==> src/rtl/div_if.sv <==
// Handshake and data bundle for the sequential signed divider.
// The requester drives the start strobe and operands; the divider returns the quotient and status.
interface div_if;
  logic        ctrl_DIV;
  logic [31:0] data_operandA;
  logic [31:0] data_operandB;
  logic [31:0] data_result;
  logic        data_exception;
  logic        data_resultRDY;
  logic        busy;

  modport master (
    output ctrl_DIV, data_operandA, data_operandB,
    input  data_result, data_exception, data_resultRDY, busy
  );

  modport slave (
    input  ctrl_DIV, data_operandA, data_operandB,
    output data_result, data_exception, data_resultRDY, busy
  );
endinterface

==> src/rtl/div_sequencer.sv <==
// 32-bit signed restoring divider: one quotient bit per cycle, truncation toward zero.
// A start strobe restarts the operation from any state; results appear 34 edges after acceptance.
module div_sequencer (
  input  logic   clk,
  input  logic   reset,
  div_if.slave   bus
);

  typedef enum logic [1:0] {IDLE, RUN, FIX, DONE} state_t;

  localparam logic [31:0] INT_MIN = 32'h8000_0000;

  state_t      state;
  logic [31:0] quo;        // |A| shifts out the top while quotient bits shift in the bottom
  logic [31:0] divisor;
  logic [32:0] rem;
  logic [5:0]  cnt;
  logic        neg;
  logic        div_zero;
  logic        overflow;
  logic [31:0] q_fix;
  logic        e_fix;

  logic [31:0] result_q;
  logic        exception_q;
  logic        rdy_q;
  logic        busy_q;

  logic [33:0] rem_shift;
  logic [33:0] diff;
  logic        ge;
  logic [32:0] rem_next;
  logic [31:0] abs_a;
  logic [31:0] abs_b;

  always_comb begin
    rem_shift = {rem, quo[31]};
    diff      = rem_shift - {2'b00, divisor};
    ge        = ~diff[33];
    rem_next  = ge ? diff[32:0] : rem_shift[32:0];
    // Negating INT_MIN wraps back to 0x80000000, which is the correct unsigned magnitude.
    abs_a     = bus.data_operandA[31] ? -bus.data_operandA : bus.data_operandA;
    abs_b     = bus.data_operandB[31] ? -bus.data_operandB : bus.data_operandB;
  end

  // NOTE: sequential state uses non-blocking assignments so every register samples pre-edge values.
  always_ff @(posedge clk or posedge reset) begin
    if (reset) begin
      state       <= IDLE;
      quo         <= '0;
      divisor     <= '0;
      rem         <= '0;
      cnt         <= '0;
      neg         <= 1'b0;
      div_zero    <= 1'b0;
      overflow    <= 1'b0;
      q_fix       <= '0;
      e_fix       <= 1'b0;
      result_q    <= '0;
      exception_q <= 1'b0;
      rdy_q       <= 1'b0;
      busy_q      <= 1'b0;
    end else begin
      rdy_q <= 1'b0;
      if (bus.ctrl_DIV) begin
        // A strobe always wins: it aborts whatever is in flight, including a pending DONE.
        quo      <= abs_a;
        divisor  <= abs_b;
        neg      <= bus.data_operandA[31] ^ bus.data_operandB[31];
        div_zero <= (bus.data_operandB == '0);
        overflow <= (bus.data_operandA == INT_MIN) && (bus.data_operandB == '1);
        rem      <= '0;
        cnt      <= '0;
        busy_q   <= 1'b1;
        state    <= RUN;
      end else begin
        unique case (state)
          IDLE: busy_q <= 1'b0;
          RUN: begin
            rem <= rem_next;
            quo <= {quo[30:0], ge};
            cnt <= cnt + 6'd1;
            if (cnt == 6'd31) state <= FIX;
          end
          FIX: begin
            q_fix <= div_zero ? '0 : (neg ? -quo : quo);
            e_fix <= div_zero | overflow;
            state <= DONE;
          end
          DONE: begin
            result_q    <= q_fix;
            exception_q <= e_fix;
            rdy_q       <= 1'b1;
            state       <= IDLE;
          end
          default: state <= IDLE;
        endcase
      end
    end
  end

  assign bus.data_result    = result_q;
  assign bus.data_exception = exception_q;
  assign bus.data_resultRDY = rdy_q;
  assign bus.busy           = busy_q;

endmodule

==> src/flat_wrapper.sv <==
// flat-port wrapper written by rule: the top's interface ports become plain ports
module div_sequencer_flat 
  (clk, reset, bus_ctrl_DIV, bus_data_operandA, bus_data_operandB, bus_data_result, bus_data_exception, bus_data_resultRDY, bus_busy);
  div_if bus_i ();
  input  logic clk;
  input  logic reset;
  input wire logic [$bits(bus_i.ctrl_DIV)-1:0] bus_ctrl_DIV;
  input wire logic [$bits(bus_i.data_operandA)-1:0] bus_data_operandA;
  input wire logic [$bits(bus_i.data_operandB)-1:0] bus_data_operandB;
  output wire logic [$bits(bus_i.data_result)-1:0] bus_data_result;
  output wire logic [$bits(bus_i.data_exception)-1:0] bus_data_exception;
  output wire logic [$bits(bus_i.data_resultRDY)-1:0] bus_data_resultRDY;
  output wire logic [$bits(bus_i.busy)-1:0] bus_busy;
  assign bus_i.ctrl_DIV = bus_ctrl_DIV;
  assign bus_i.data_operandA = bus_data_operandA;
  assign bus_i.data_operandB = bus_data_operandB;
  assign bus_data_result = bus_i.data_result;
  assign bus_data_exception = bus_i.data_exception;
  assign bus_data_resultRDY = bus_i.data_resultRDY;
  assign bus_busy = bus_i.busy;
  div_sequencer u_core (.clk(clk), .reset(reset), .bus(bus_i));
endmodule
==> config.mk <==
export PLATFORM = ihp-sg13g2
export DESIGN_NAME = div_sequencer_flat
export DESIGN_NICKNAME = d
export VERILOG_FILES = /design/src/rtl/div_if.sv /design/src/rtl/div_sequencer.sv /design/src/flat_wrapper.sv
export SDC_FILE = /design/constraint.sdc
export NUM_CORES = 1
export LEC_CHECK = 0
export BUFFER_PORTS_ARGS = -buffer_cell sg13g2_buf_2
export CORE_MARGIN = 20
export CORE_UTILIZATION = 41
export DETAILED_ROUTE_END_ITERATION = 16
export PLACE_DENSITY = 0.63
export REMOVE_ABC_BUFFERS = 1
export SKIP_LAST_GASP = 1
export SYNTH_ARGS = -nofsm -noshare
export SYNTH_HDL_FRONTEND = slang
export SYNTH_SLANG_ARGS = --single-unit
export TNS_END_PERCENT = 100
==> constraint.sdc <==
create_clock -name clk -period 8.05 [get_ports clk]
set_clock_uncertainty 0.15 [all_clocks]
set_input_delay 0.805 -clock clk [delete_from_list [all_inputs] [get_ports clk]]
set_output_delay 0.805 -clock clk [all_outputs]
set_load 0.05 [all_outputs]
==> impl_metrics.prom, run 1 <==
# TYPE chip_impl_metric gauge
chip_impl_metric{name="cts.hold.buffers_added",unit=""} 0
chip_impl_info{name="setup.worst_path.start_class",value="register"} 1
chip_impl_metric{name="die_area",unit="sq mm"} 0.0681
chip_impl_metric{name="synth.cell_area",unit="sq mm"} 0.0200
chip_impl_metric{name="grt_pass1_vias",unit=""} 9425
chip_impl_metric{name="metal4_wirelength",unit="microns"} 558
chip_impl_metric{name="r2r_setup_slack",unit="ns"} 5.00
chip_impl_metric{name="io_buffers",unit=""} 101
chip_impl_metric{name="holdWs",unit="ns"} 0.131
chip_impl_metric{name="chipHeight",unit="microns"} 261
chip_impl_metric{name="worstMarginPinSlew",unit="ns"} 0.465
chip_impl_metric{name="cp_max_fo",unit=""} 8
chip_impl_metric{name="worst_setup_hold_path_clk_slew",unit="ns"} 0.03
chip_impl_metric{name="wirelength_metal2",unit="mm"} 20.5
chip_impl_metric{name="start_util",unit=""} 0.422
chip_impl_info{name="min_from",value="u_core.q_fix[15]$_DFFE_PP0P_"} 1
chip_impl_metric{name="timing.final.crit_share",unit=""} 0.378
chip_impl_info{name="run_status",value="complete, but fails checks"} 1
chip_impl_metric{name="drv_slew",unit=""} 0
chip_impl_metric{name="finalSetupViolCount",unit=""} 0
chip_impl_metric{name="number_of_unique_standard_cell_types_used_by_synthesis",unit=""} 35
chip_impl_metric{name="floorplan.rows",unit=""} 57
chip_impl_metric{name="cts_buffer_depth",unit=""} 3
chip_impl_info{name="worstHoldPathType",value="reg2reg"} 1
chip_impl_metric{name="tns",unit="ns"} 0
chip_impl_metric{name="rr_worst_depth",unit=""} 15
chip_impl_metric{name="timing.fmax",unit="MHz"} 328
chip_impl_info{name="rr_startpoint",value="u_core.divisor[9]$_DFFE_PP0P_"} 1
chip_impl_metric{name="critPathMaxStageDelay",unit="ns"} 0.40
chip_impl_metric{name="clock_tree.htree_level_count",unit=""} 5
chip_impl_info{name="critPathMostFrequentCell",value="buf_1"} 1
chip_impl_info{name="setup.worst_path.end_class",value="register"} 1
chip_impl_metric{name="min_period",unit="ns"} 3.05
chip_impl_metric{name="floorplan.tapcells",unit=""} 0
chip_impl_metric{name="clock_latency_reported_for_the_late_side_of_the_worst_skew_pair",unit="ns"} 0.37
chip_impl_info{name="timing.critical_path.from",value="u_core.divisor[9]$_DFFE_PP0P_"} 1
chip_impl_metric{name="metal3_wirelength_from_detailed_routing",unit="mm"} 17.2
chip_impl_info{name="rsz_0062_raised_after_global_routing",value="no"} 1
chip_impl_info{name="worst-setup-path-type",value="reg2reg"} 1
chip_impl_metric{name="area_delta_synth_final",unit="%"} 12.2
chip_impl_info{name="failed_checks",value="max-fanout violations"} 1
chip_impl_metric{name="dpl_worst_slack",unit="ns"} 4.91
chip_impl_metric{name="antenna_violating_nets_post_route",unit=""} 0
chip_impl_metric{name="critPathRequiredTime",unit="ns"} 8.14
chip_impl_metric{name="ys_warn_count",unit=""} 1
chip_impl_metric{name="num_io_pins",unit=""} 102
chip_impl_metric{name="quantity_of_gates_resized_following_cts",unit=""} 0
chip_impl_metric{name="power.density_cell_area",unit="mW/mm^2"} 127
chip_impl_metric{name="remaining_drc_errors",unit=""} 0
chip_impl_metric{name="maxCapViolations",unit=""} 0
chip_impl_metric{name="place.detailed.hpwl",unit="mm"} 30.0
chip_impl_metric{name="final_layout_size_suffix_gt1_frac",unit=""} 0.110
chip_impl_info{name="top_usage_layer",value="Metal2"} 1
chip_impl_info{name="r2r_end",value="u_core.rem[8]$_DFFE_PP0P_"} 1
chip_impl_metric{name="cts-buffers-inserted",unit=""} 49
chip_impl_metric{name="synth_sequential_area_ratio",unit=""} 0.431
chip_impl_metric{name="syn_area_per_cell",unit="sq um"} 15.2
chip_impl_info{name="crit_end",value="u_core.rem[8]$_DFFE_PP0P_"} 1
chip_impl_metric{name="metal3_track_usage_gr",unit=""} 0.120
chip_impl_info{name="timing.critical_path.max_delay_family",value="compound AO/OA/AOI/OAI gates"} 1
chip_impl_metric{name="grtUsagemetal2",unit=""} 0.181
chip_impl_metric{name="detail_route.first_pass.iterations",unit=""} 5
chip_impl_metric{name="gr-usage-all-layers",unit=""} 0.0736
chip_impl_metric{name="cts.sinks",unit=""} 176
chip_impl_metric{name="post_dp_cell_area",unit="sq mm"} 0.0209
chip_impl_metric{name="number_of_max_fanout_violations_in_the_final_report",unit=""} 1
chip_impl_info{name="worstPathCellList",value="nor2b_1 > nor4_2 > a221oi_1 > and3_1 > a221oi_1 > o21ai_1 > a21o_1 > a21oi_1 > buf_1 > buf_1 > buf_1 > nor3_1 > xor2_1 > a21oi_1 > nor2_1"} 1
chip_impl_metric{name="initialDrtViolationCount",unit=""} 233
chip_impl_metric{name="cp.buffers_inverters",unit=""} 3
chip_impl_metric{name="fp.coreArea",unit="sq mm"} 0.0475
chip_impl_metric{name="hold_viol",unit=""} 0
chip_impl_metric{name="num_vias",unit=""} 9209
chip_impl_metric{name="wire_length_of_the_first_global_routing_pass",unit="mm"} 60.5
chip_impl_metric{name="stdcell_area",unit="sq mm"} 0.0225
chip_impl_metric{name="timing.critical_path.depth",unit=""} 15
chip_impl_metric{name="grt_antenna_before_repair",unit=""} 0
chip_impl_metric{name="grt_max_degree",unit=""} 17
chip_impl_metric{name="postCtsSetupRepairBufs",unit=""} 0
chip_impl_info{name="postSynth.topFlopCell",value="dfrbpq_1"} 1
chip_impl_metric{name="grt_remaining_overflow",unit=""} 0
chip_impl_metric{name="grtUsagemetal4",unit=""} 0
chip_impl_metric{name="timing.critical_path.arrival",unit="ns"} 3.14
chip_impl_metric{name="post_synth_inst_count",unit=""} 1316
chip_impl_metric{name="die_width",unit="microns"} 261
chip_impl_metric{name="synth.ff_latch_count",unit=""} 176
chip_impl_metric{name="vdd_drop_max",unit="V"} 0.00230
chip_impl_metric{name="max-slew-margin-rel",unit=""} 0.815
chip_impl_metric{name="nets",unit=""} 1540
chip_impl_info{name="cts-root-buf",value="buf_8"} 1
chip_impl_metric{name="wire_per_inst",unit="microns"} 25.7
chip_impl_info{name="tritoncts",value="done"} 1
chip_impl_metric{name="final_worst_slack",unit="ns"} 5.00
chip_impl_metric{name="leakage_power_of_the_design",unit="nW"} 1680
chip_impl_metric{name="post-route-util",unit=""} 0.473
chip_impl_info{name="crit_slowest_cell",value="a221oi_1"} 1
chip_impl_metric{name="detailed_route_wire_length",unit="mm"} 38.3
chip_impl_metric{name="routabilityCongestion",unit=""} 0.518
chip_impl_metric{name="routed_via_density",unit=""} 6.19
chip_impl_metric{name="num_antenna_cells",unit=""} 0
[cells by family (layout without fill, tap and decap cells)]
family	count (synthesis)	count (layout)	share of synthesized area
XOR/XNOR	153	153	0.111
multiplexers	56	56	0.0508
buffers and inverters	143	314	0.0530
AND/OR/NAND/NOR	530	530	0.232
AO/OA/AOI/OAI	258	258	0.122
flip-flops	176	176	0.431
[where the power goes]
group | internal, mW | total (mW) | switching (mW)
Sequential | 1.32 | 1.41 | 0.0936
Combinational | 0.255 | 0.562 | 0.307
Clock | 0.595 | 0.888 | 0.291
Total | 2.17 | 2.86 | 0.691
[worst register-to-register path: cells and delay by family, from the launching register on]
kind            cells  stage delay (ns)
buf+inv             3             0.51
compound gates      6             1.33
flops               1             0.27
simple gates        5             0.58
xor+xnor            1             0.08
[cells in the mapped netlist (all sizes together), types with 6 or more instances]
library cell / count / area, sq um
a21o: 7 / 88.9
a21oi: 93 / 844
a221oi: 12 / 174
a22oi: 8 / 86.8
and2: 15 / 136
and3: 9 / 114
buf: 100 / 826
dfrbpq: 176 / 8620
inv: 43 / 234
mux2: 56 / 1020
nand2: 148 / 1080
nand2b: 45 / 414
nand3: 22 / 200
nand3b: 6 / 76.2
nand4: 20 / 218
nor2: 119 / 867
nor2b: 35 / 325
nor3: 64 / 595
nor4: 16 / 250
o21ai: 138 / 1250
or2: 11 / 99.8
or3: 10 / 127
or4: 8 / 116
xnor2: 74 / 1070
xor2: 79 / 1150
[cells in the final DEF (no fill, tap or decap), types with 10 or more instances in the layout]
cell,count
buf_1,105
xnor2_1,74
nand2_1,147
nand3_1,22
and2_1,15
buf_16,16
xor2_1,79
inv_1,59
o21ai_1,138
nor2b_1,33
a221oi_1,12
or3_1,10
nand4_1,20
mux2_1,56
buf_2,101
dfrbpq_1,176
nor3_1,62
a21oi_1,93
nor2_1,118
buf_8,33
or2_1,11
nand2b_1,44
[area by class of cell]
class                      instances  area [sq um]
clock inverter                    16          87.1
fill                            2817         25000
sequential                       176          8620
clock buffer                      49          1500
inverter                          43           234
timing repair buffer             206          1680
multi-input combinational        997         10300
[sequential cells by signal, indices dropped and copies added (netlist names)]
signal and count:
u_core.rem 33, u_core.bus.data_result 32, u_core.divisor 32, u_core.q_fix 32, u_core.quo 32, u_core.cnt 6
u_core.state 2, u_core.bus.busy 1, u_core.bus.data_exception 1, u_core.bus.data_resultRDY 1, u_core.div_zero 1, u_core.e_fix 1
u_core.neg 1, u_core.overflow 1
[stage by stage]
stage               std cells  total power, mW
floorplan                1216             1.83
global placement         1422             1.97
detailed placement       1422             1.98
CTS                      1487             2.87
global route             1487             2.99
finish                   1487             2.86
[routing by layer]
metal / part of all wire / up-vias
Metal1: - / 4900
Metal2: 0.54 / 4181
Metal3: 0.45 / 126
Metal4: 0.015 / 2
Metal5: 0.00034 / -
[how the worst min path moves through the flow]
| stage | to | slack, ns | cells after the start |
|---|---|---|---|
| 6_report | u_core.q_fix[15]$_DFFE_PP0P_ | 0.13 | 2 |
| 5_1_grt | u_core.q_fix[0]$_DFFE_PP0P_ | 0.15 | 2 |
| 4_1_cts | u_core.q_fix[14]$_DFFE_PP0P_ | 0.14 | 2 |
| 3_5_place_dp | u_core.q_fix[14]$_DFFE_PP0P_ | 0.13 | 2 |
| 3_3_place_gp | u_core.q_fix[25]$_DFFE_PP0P_ | 0.12 | 2 |
| 2_1_floorplan | u_core.q_fix[0]$_DFFE_PP0P_ | 0.11 | 2 |
(Power assumes the default switching activity.)
==> inputs of run 2 (changes only) <==
Clock period 8.05 ns to 3.1 ns, I/O delays scaled along.
==> impl_metrics.prom, run 2 (synthesis results as in run 1) <==
# TYPE chip_impl_metric gauge
chip_impl_metric{name="rr_worst_depth",unit=""} 12
chip_impl_metric{name="wire_per_inst",unit="microns"} 25.6
chip_impl_metric{name="worst_setup_hold_path_clk_slew",unit="ns"} 0.03
chip_impl_metric{name="final_layout_size_suffix_gt1_frac",unit=""} 0.113
chip_impl_metric{name="maxCapViolations",unit=""} 0
chip_impl_metric{name="post-route-util",unit=""} 0.475
chip_impl_metric{name="tns",unit="ns"} 0
chip_impl_info{name="failed_checks",value="max-fanout violations"} 1
chip_impl_metric{name="antenna_violating_nets_post_route",unit=""} 0
chip_impl_metric{name="vdd_drop_max",unit="V"} 0.00608
chip_impl_metric{name="grt_antenna_before_repair",unit=""} 0
chip_impl_metric{name="routed_via_density",unit=""} 6.18
chip_impl_metric{name="cts.sinks",unit=""} 176
chip_impl_metric{name="num_vias",unit=""} 9241
chip_impl_info{name="critPathMostFrequentCell",value="or4_1"} 1
chip_impl_info{name="worst-setup-path-type",value="reg2reg"} 1
chip_impl_info{name="tritoncts",value="done"} 1
chip_impl_metric{name="min_period",unit="ns"} 2.67
chip_impl_metric{name="power.density_cell_area",unit="mW/mm^2"} 330
chip_impl_info{name="rsz_0062_raised_after_global_routing",value="no"} 1
chip_impl_metric{name="critPathMaxStageDelay",unit="ns"} 0.35
chip_impl_metric{name="cts-buffers-inserted",unit=""} 49
chip_impl_metric{name="detail_route.first_pass.iterations",unit=""} 4
chip_impl_info{name="layout.cells.most_common_list",value="176 x dfrbpq_1, 147 x nand2_1, 138 x o21ai_1"} 1
chip_impl_metric{name="grt_pass1_vias",unit=""} 9299
chip_impl_info{name="layout_commonest_cell",value="dfrbpq_1"} 1
chip_impl_info{name="worstPathCellList",value="or4_1 > nor4_2 > nand4_1 > or4_1 > or4_1 > or2_1 > nor4_2 > nor2b_2 > nor2_1 > xnor2_1 > nor3_2 > a21o_1"} 1
chip_impl_metric{name="postCtsSetupRepairBufs",unit=""} 0
chip_impl_metric{name="cts_buffer_depth",unit=""} 3
chip_impl_metric{name="floorplan.rows",unit=""} 57
chip_impl_metric{name="post_dp_cell_area",unit="sq mm"} 0.0209
chip_impl_metric{name="remaining_drc_errors",unit=""} 0
chip_impl_metric{name="die_width",unit="microns"} 261
chip_impl_metric{name="largest_register_ff_count",unit=""} 33
chip_impl_metric{name="area_delta_synth_final",unit="%"} 12.8
chip_impl_metric{name="dpl_worst_slack",unit="ns"} 0.449
chip_impl_metric{name="final_worst_slack",unit="ns"} 0.427
chip_impl_metric{name="cp_max_fo",unit=""} 7
chip_impl_metric{name="start_util",unit=""} 0.422
chip_impl_metric{name="grt_remaining_overflow",unit=""} 0
chip_impl_metric{name="timing.critical_path.arrival",unit="ns"} 2.78
chip_impl_metric{name="routabilityCongestion",unit=""} 0.516
chip_impl_metric{name="io_buffers",unit=""} 101
chip_impl_metric{name="nets",unit=""} 1549
chip_impl_metric{name="leakage_power_of_the_design",unit="nW"} 1680
chip_impl_metric{name="worstMarginPinSlew",unit="ns"} 0.372
chip_impl_metric{name="chipHeight",unit="microns"} 261
chip_impl_info{name="worstHoldPathType",value="in2reg"} 1
chip_impl_metric{name="clock_latency_reported_for_the_late_side_of_the_worst_skew_pair",unit="ns"} 0.37
chip_impl_info{name="setup.worst_path.end_class",value="register"} 1
chip_impl_metric{name="finalSetupViolCount",unit=""} 0
chip_impl_info{name="cts-root-buf",value="buf_8"} 1
chip_impl_metric{name="hold_viol",unit=""} 0
chip_impl_metric{name="stdcell_area",unit="sq mm"} 0.0226
chip_impl_info{name="max_flop_register",value="u_core.rem"} 1
chip_impl_metric{name="die_area",unit="sq mm"} 0.0681
chip_impl_metric{name="clock_tree.htree_level_count",unit=""} 5
chip_impl_metric{name="place.detailed.hpwl",unit="mm"} 29.8
chip_impl_metric{name="holdPathStages",unit=""} 3
chip_impl_metric{name="post-layout-total-power",unit="mW"} 7.45
chip_impl_metric{name="critPathRequiredTime",unit="ns"} 3.21
chip_impl_metric{name="drv_slew",unit=""} 0
chip_impl_info{name="crit_slowest_cell",value="nand4_1"} 1
chip_impl_metric{name="finalNonFillerCells",unit=""} 1496
chip_impl_metric{name="detailed_route_wire_length",unit="mm"} 38.3
chip_impl_metric{name="wire_length_of_the_first_global_routing_pass",unit="mm"} 59.9
chip_impl_metric{name="max-slew-margin-rel",unit=""} 0.852
chip_impl_metric{name="initialDrtViolationCount",unit=""} 362
chip_impl_metric{name="number_of_max_fanout_violations_in_the_final_report",unit=""} 1
chip_impl_metric{name="floorplan.tapcells",unit=""} 0
chip_impl_info{name="setup.worst_path.start_class",value="register"} 1
chip_impl_metric{name="holdWs",unit="ns"} 0.0202
chip_impl_metric{name="fp.coreArea",unit="sq mm"} 0.0475
chip_impl_metric{name="placed_cells",unit=""} 1428
chip_impl_metric{name="timing.fmax",unit="MHz"} 374
chip_impl_metric{name="timing.final.crit_share",unit=""} 0.862
chip_impl_metric{name="num_antenna_cells",unit=""} 0
chip_impl_info{name="run_status",value="complete, but fails checks"} 1
chip_impl_metric{name="num_io_pins",unit=""} 102
chip_impl_metric{name="grt_max_degree",unit=""} 17
chip_impl_metric{name="gr-usage-all-layers",unit=""} 0.0733
==> run 2: cell count changes in the layout (fill, tap and decap cells not counted), sizes merged <==
cell	delta
dlygate4sd3	+3
buf	+6
==> run 2: critical path: cells and delay by family, from the launching register on <==
kind            cells  cell delay (ns)
simple gates       10             1.99
compound gates      1             0.08
xor+xnor            1             0.11
flops               1             0.23
==> run 2: path summary, 6_finish.rpt <==
kind | startpoint | endpoint | slack (ns)
setup / recovery | u_core.quo[0]$_DFFE_PP0P_ | u_core.q_fix[30]$_DFFE_PP0P_ | 0.43
hold / removal | bus_data_operandA[0] | u_core.quo[0]$_DFFE_PP0P_ | 0.02
setup reg to reg | u_core.quo[0]$_DFFE_PP0P_ | u_core.q_fix[30]$_DFFE_PP0P_ | 0.43
hold reg to reg | u_core.q_fix[10]$_DFFE_PP0P_ | u_core.q_fix[10]$_DFFE_PP0P_ | 0.13
max in group asynchronous | reset | u_core.quo[0]$_DFFE_PP0P_ | 1.87
min in group asynchronous | reset | u_core.cnt[1]$_DFFE_PP0P_ | 0.19
==> run 2: cell type report <==
| cell class | instances | area (sq um) |
|---|---|---|
| clock buffer | 49 | 1500 |
| sequential | 176 | 8620 |
| clock inverter | 16 | 87.1 |
| inverter | 43 | 234 |
| fill | 2820 | 24900 |
| multi-input combinational | 997 | 10300 |
| timing repair buffer | 215 | 1790 |
==> run 2: routing by layer <==
metal,track usage,vias up,wire [microns]
Metal1,-,4914,-
Metal2,0.179,4202,20400
Metal3,0.120,121,17400
Metal4,0,4,476
Metal5,0,-,24
==> run 2: power by group <==
part           internal [mW]  switching, mW
logic                  0.687          0.803
registers               3.42          0.244
clock network           1.55          0.746
total                   5.66           1.79
==> run 2: timing repair <==
item	in CTS	in global routing
resized for setup	0	0
endpoints found under the hold margin	3	0
hold buffers	3	0
==> inputs of run 3 (changes only) <==
Settings changed: CORE_UTILIZATION 41 to 55, PLACE_DENSITY 0.63 to 0.8.
==> impl_metrics.prom, run 3 (synthesis results as in run 1) <==
# TYPE chip_impl_metric gauge
chip_impl_metric{name="start_util",unit=""} 0.567
chip_impl_info{name="worstHoldPathType",value="in2reg"} 1
chip_impl_metric{name="stdcell_area",unit="sq mm"} 0.0225
chip_impl_metric{name="clock_tree.htree_level_count",unit=""} 5
chip_impl_metric{name="min_period",unit="ns"} 2.75
chip_impl_metric{name="grt_pass1_vias",unit=""} 9485
chip_impl_info{name="layout_commonest_cell",value="dfrbpq_1"} 1
chip_impl_metric{name="die_area",unit="sq mm"} 0.0532
chip_impl_info{name="min_from",value="bus_data_operandA[0]"} 1
chip_impl_metric{name="io_buffers",unit=""} 101
chip_impl_info{name="failed_checks",value="max-fanout violations"} 1
chip_impl_metric{name="grt_antenna_before_repair",unit=""} 0
chip_impl_metric{name="number_of_max_fanout_violations_in_the_final_report",unit=""} 1
chip_impl_info{name="layout.cells.most_common_list",value="176 x dfrbpq_1, 147 x nand2_1, 138 x o21ai_1"} 1
chip_impl_info{name="max_flop_register",value="u_core.rem"} 1
chip_impl_info{name="r2r_end",value="u_core.rem[2]$_DFFE_PP0P_"} 1
chip_impl_metric{name="antenna_violating_nets_post_route",unit=""} 0
chip_impl_metric{name="quantity_of_gates_resized_following_cts",unit=""} 0
chip_impl_metric{name="die_width",unit="microns"} 231
chip_impl_metric{name="power.density_cell_area",unit="mW/mm^2"} 331
chip_impl_metric{name="post_dp_cell_area",unit="sq mm"} 0.0209
chip_impl_info{name="tritoncts",value="done"} 1
chip_impl_metric{name="timing.final.crit_share",unit=""} 0.886
chip_impl_metric{name="worst_setup_hold_path_clk_slew",unit="ns"} 0.03
chip_impl_metric{name="placed_cells",unit=""} 1425
chip_impl_metric{name="detailed_route_wire_length",unit="mm"} 38.3
chip_impl_metric{name="maxCapViolations",unit=""} 0
chip_impl_metric{name="place.detailed.hpwl",unit="mm"} 29.3
chip_impl_info{name="timing.critical_path.from",value="u_core.divisor[9]$_DFFE_PP0P_"} 1
chip_impl_metric{name="cts.sinks",unit=""} 176
chip_impl_metric{name="timing.fmax",unit="MHz"} 364
chip_impl_metric{name="rr_worst_depth",unit=""} 14
chip_impl_metric{name="routabilityCongestion",unit=""} 0.535
chip_impl_metric{name="largest_register_ff_count",unit=""} 33
chip_impl_metric{name="critPathRequiredTime",unit="ns"} 3.18
chip_impl_metric{name="cts-buffers-inserted",unit=""} 49
chip_impl_metric{name="hold_viol",unit=""} 0
chip_impl_info{name="worst-setup-path-type",value="reg2reg"} 1
chip_impl_info{name="run_status",value="complete, but fails checks"} 1
chip_impl_metric{name="post-route-util",unit=""} 0.637
chip_impl_info{name="rr_startpoint",value="u_core.divisor[9]$_DFFE_PP0P_"} 1
chip_impl_metric{name="drv_slew",unit=""} 0
chip_impl_metric{name="num_antenna_cells",unit=""} 0
chip_impl_metric{name="clock_latency_reported_for_the_late_side_of_the_worst_skew_pair",unit="ns"} 0.37
chip_impl_metric{name="gr-usage-all-layers",unit=""} 0.0943
chip_impl_metric{name="r2r_setup_slack",unit="ns"} 0.35
chip_impl_metric{name="cts_buffer_depth",unit=""} 3
chip_impl_metric{name="detail_route.first_pass.iterations",unit=""} 5
chip_impl_metric{name="grt_max_degree",unit=""} 17
chip_impl_metric{name="area_delta_synth_final",unit="%"} 12.4
chip_impl_metric{name="nets",unit=""} 1544
chip_impl_metric{name="num_vias",unit=""} 9529
chip_impl_metric{name="post-layout-total-power",unit="mW"} 7.44
chip_impl_metric{name="chipHeight",unit="microns"} 231
chip_impl_metric{name="remaining_drc_errors",unit=""} 0
chip_impl_metric{name="finalSetupViolCount",unit=""} 0
chip_impl_info{name="crit_end",value="u_core.rem[2]$_DFFE_PP0P_"} 1
chip_impl_metric{name="max-slew-margin-rel",unit=""} 0.818
chip_impl_metric{name="wire_per_inst",unit="microns"} 25.7
chip_impl_metric{name="floorplan.tapcells",unit=""} 0
chip_impl_info{name="cts-root-buf",value="buf_8"} 1
chip_impl_info{name="setup.worst_path.end_class",value="register"} 1
chip_impl_metric{name="fp.coreArea",unit="sq mm"} 0.0353
chip_impl_metric{name="routed_via_density",unit=""} 6.39
chip_impl_metric{name="finalNonFillerCells",unit=""} 1491
chip_impl_metric{name="cp_max_fo",unit=""} 8
chip_impl_metric{name="leakage_power_of_the_design",unit="nW"} 940
chip_impl_info{name="setup.worst_path.start_class",value="register"} 1
chip_impl_metric{name="initialDrtViolationCount",unit=""} 421
chip_impl_metric{name="num_io_pins",unit=""} 102
chip_impl_metric{name="timing.critical_path.arrival",unit="ns"} 2.83
chip_impl_metric{name="worstMarginPinSlew",unit="ns"} 0.457
chip_impl_metric{name="floorplan.rows",unit=""} 49
chip_impl_metric{name="grt_remaining_overflow",unit=""} 0
chip_impl_metric{name="final_layout_size_suffix_gt1_frac",unit=""} 0.111
chip_impl_metric{name="wire_length_of_the_first_global_routing_pass",unit="mm"} 60.9
chip_impl_metric{name="tns",unit="ns"} 0
chip_impl_metric{name="vdd_drop_max",unit="V"} 0.0200
chip_impl_info{name="rsz_0062_raised_after_global_routing",value="no"} 1
## run 3: cell types whose count changed in the layout (fill, tap and decap cells not counted)
cell | previous run | this run
buf_1 | 106 | 107
buf_2 | 105 | 102
buf_8 | 34 | 33
dlygate4sd3_1 | 3 | 1
## run 3: worst min-delay path by stage
stage	end	cells past startpoint	slack (ns)
2_1_floorplan	u_core.q_fix[0]$_DFFE_PP0P_	2	0.11
3_3_place_gp	u_core.q_fix[2]$_DFFE_PP0P_	2	0.12
3_5_place_dp	u_core.q_fix[24]$_DFFE_PP0P_	2	0.13
4_1_cts	u_core.quo[0]$_DFFE_PP0P_	3	0.005
5_1_grt	u_core.divisor[7]$_DFFE_PP0P_	3	0.0006
6_report	u_core.quo[0]$_DFFE_PP0P_	3	0.02
## run 3: area by class of cell
| class | count | area (sq um) |
|---|---|---|
| clock buffer | 49 | 1500 |
| clock inverter | 16 | 87.1 |
| fill | 1760 | 12800 |
| inverter | 43 | 234 |
| multi-input combinational | 997 | 10300 |
| sequential | 176 | 8620 |
| timing repair buffer | 210 | 1720 |
## run 3: metrics by stage
step	setup WS, ns	hold WS [ns]
2_1_floorplan	-0.558	0.112
3_3_place_gp	0.552	0.121
3_5_place_dp	0.444	0.127
4_1_cts	0.403	0.00528
5_1_grt	0.146	0.000588
6_report	0.353	0.0177
## run 3: what timing repair did
action / in CTS / in global routing
setup endpoints to repair: 0 / 0
endpoints found under the hold margin: 1 / 0
setup buffers: 0 / 0
hold buffers: 1 / 0
## run 3: routing by layer
layer	track usage	wire [microns]	vias to the layer above
Metal5	0	0	-
Metal4	0	1320	0
Metal3	0.148	16600	232
Metal2	0.239	20400	4395
Metal1	-	-	4902
## run 3: critical path: stages (launching register included)
cell and delay (ns):
dfrbpq_1 0.26, nor2b_1 0.10, nor4_2 0.22, a221oi_1 0.23, and3_1 0.14, a221oi_1 0.25
o21ai_1 0.18, a21o_1 0.15, and3_1 0.16, buf_1 0.17, buf_1 0.18, nor3_1 0.16
xor2_1 0.13, nor2_1 0.05, nor3_1 0.10
## run 3: power breakdown
group,switching (mW),internal (mW)
Sequential,0.237,3.42
Clock,0.754,1.55
Combinational,0.814,0.662
Total,1.80,5.63
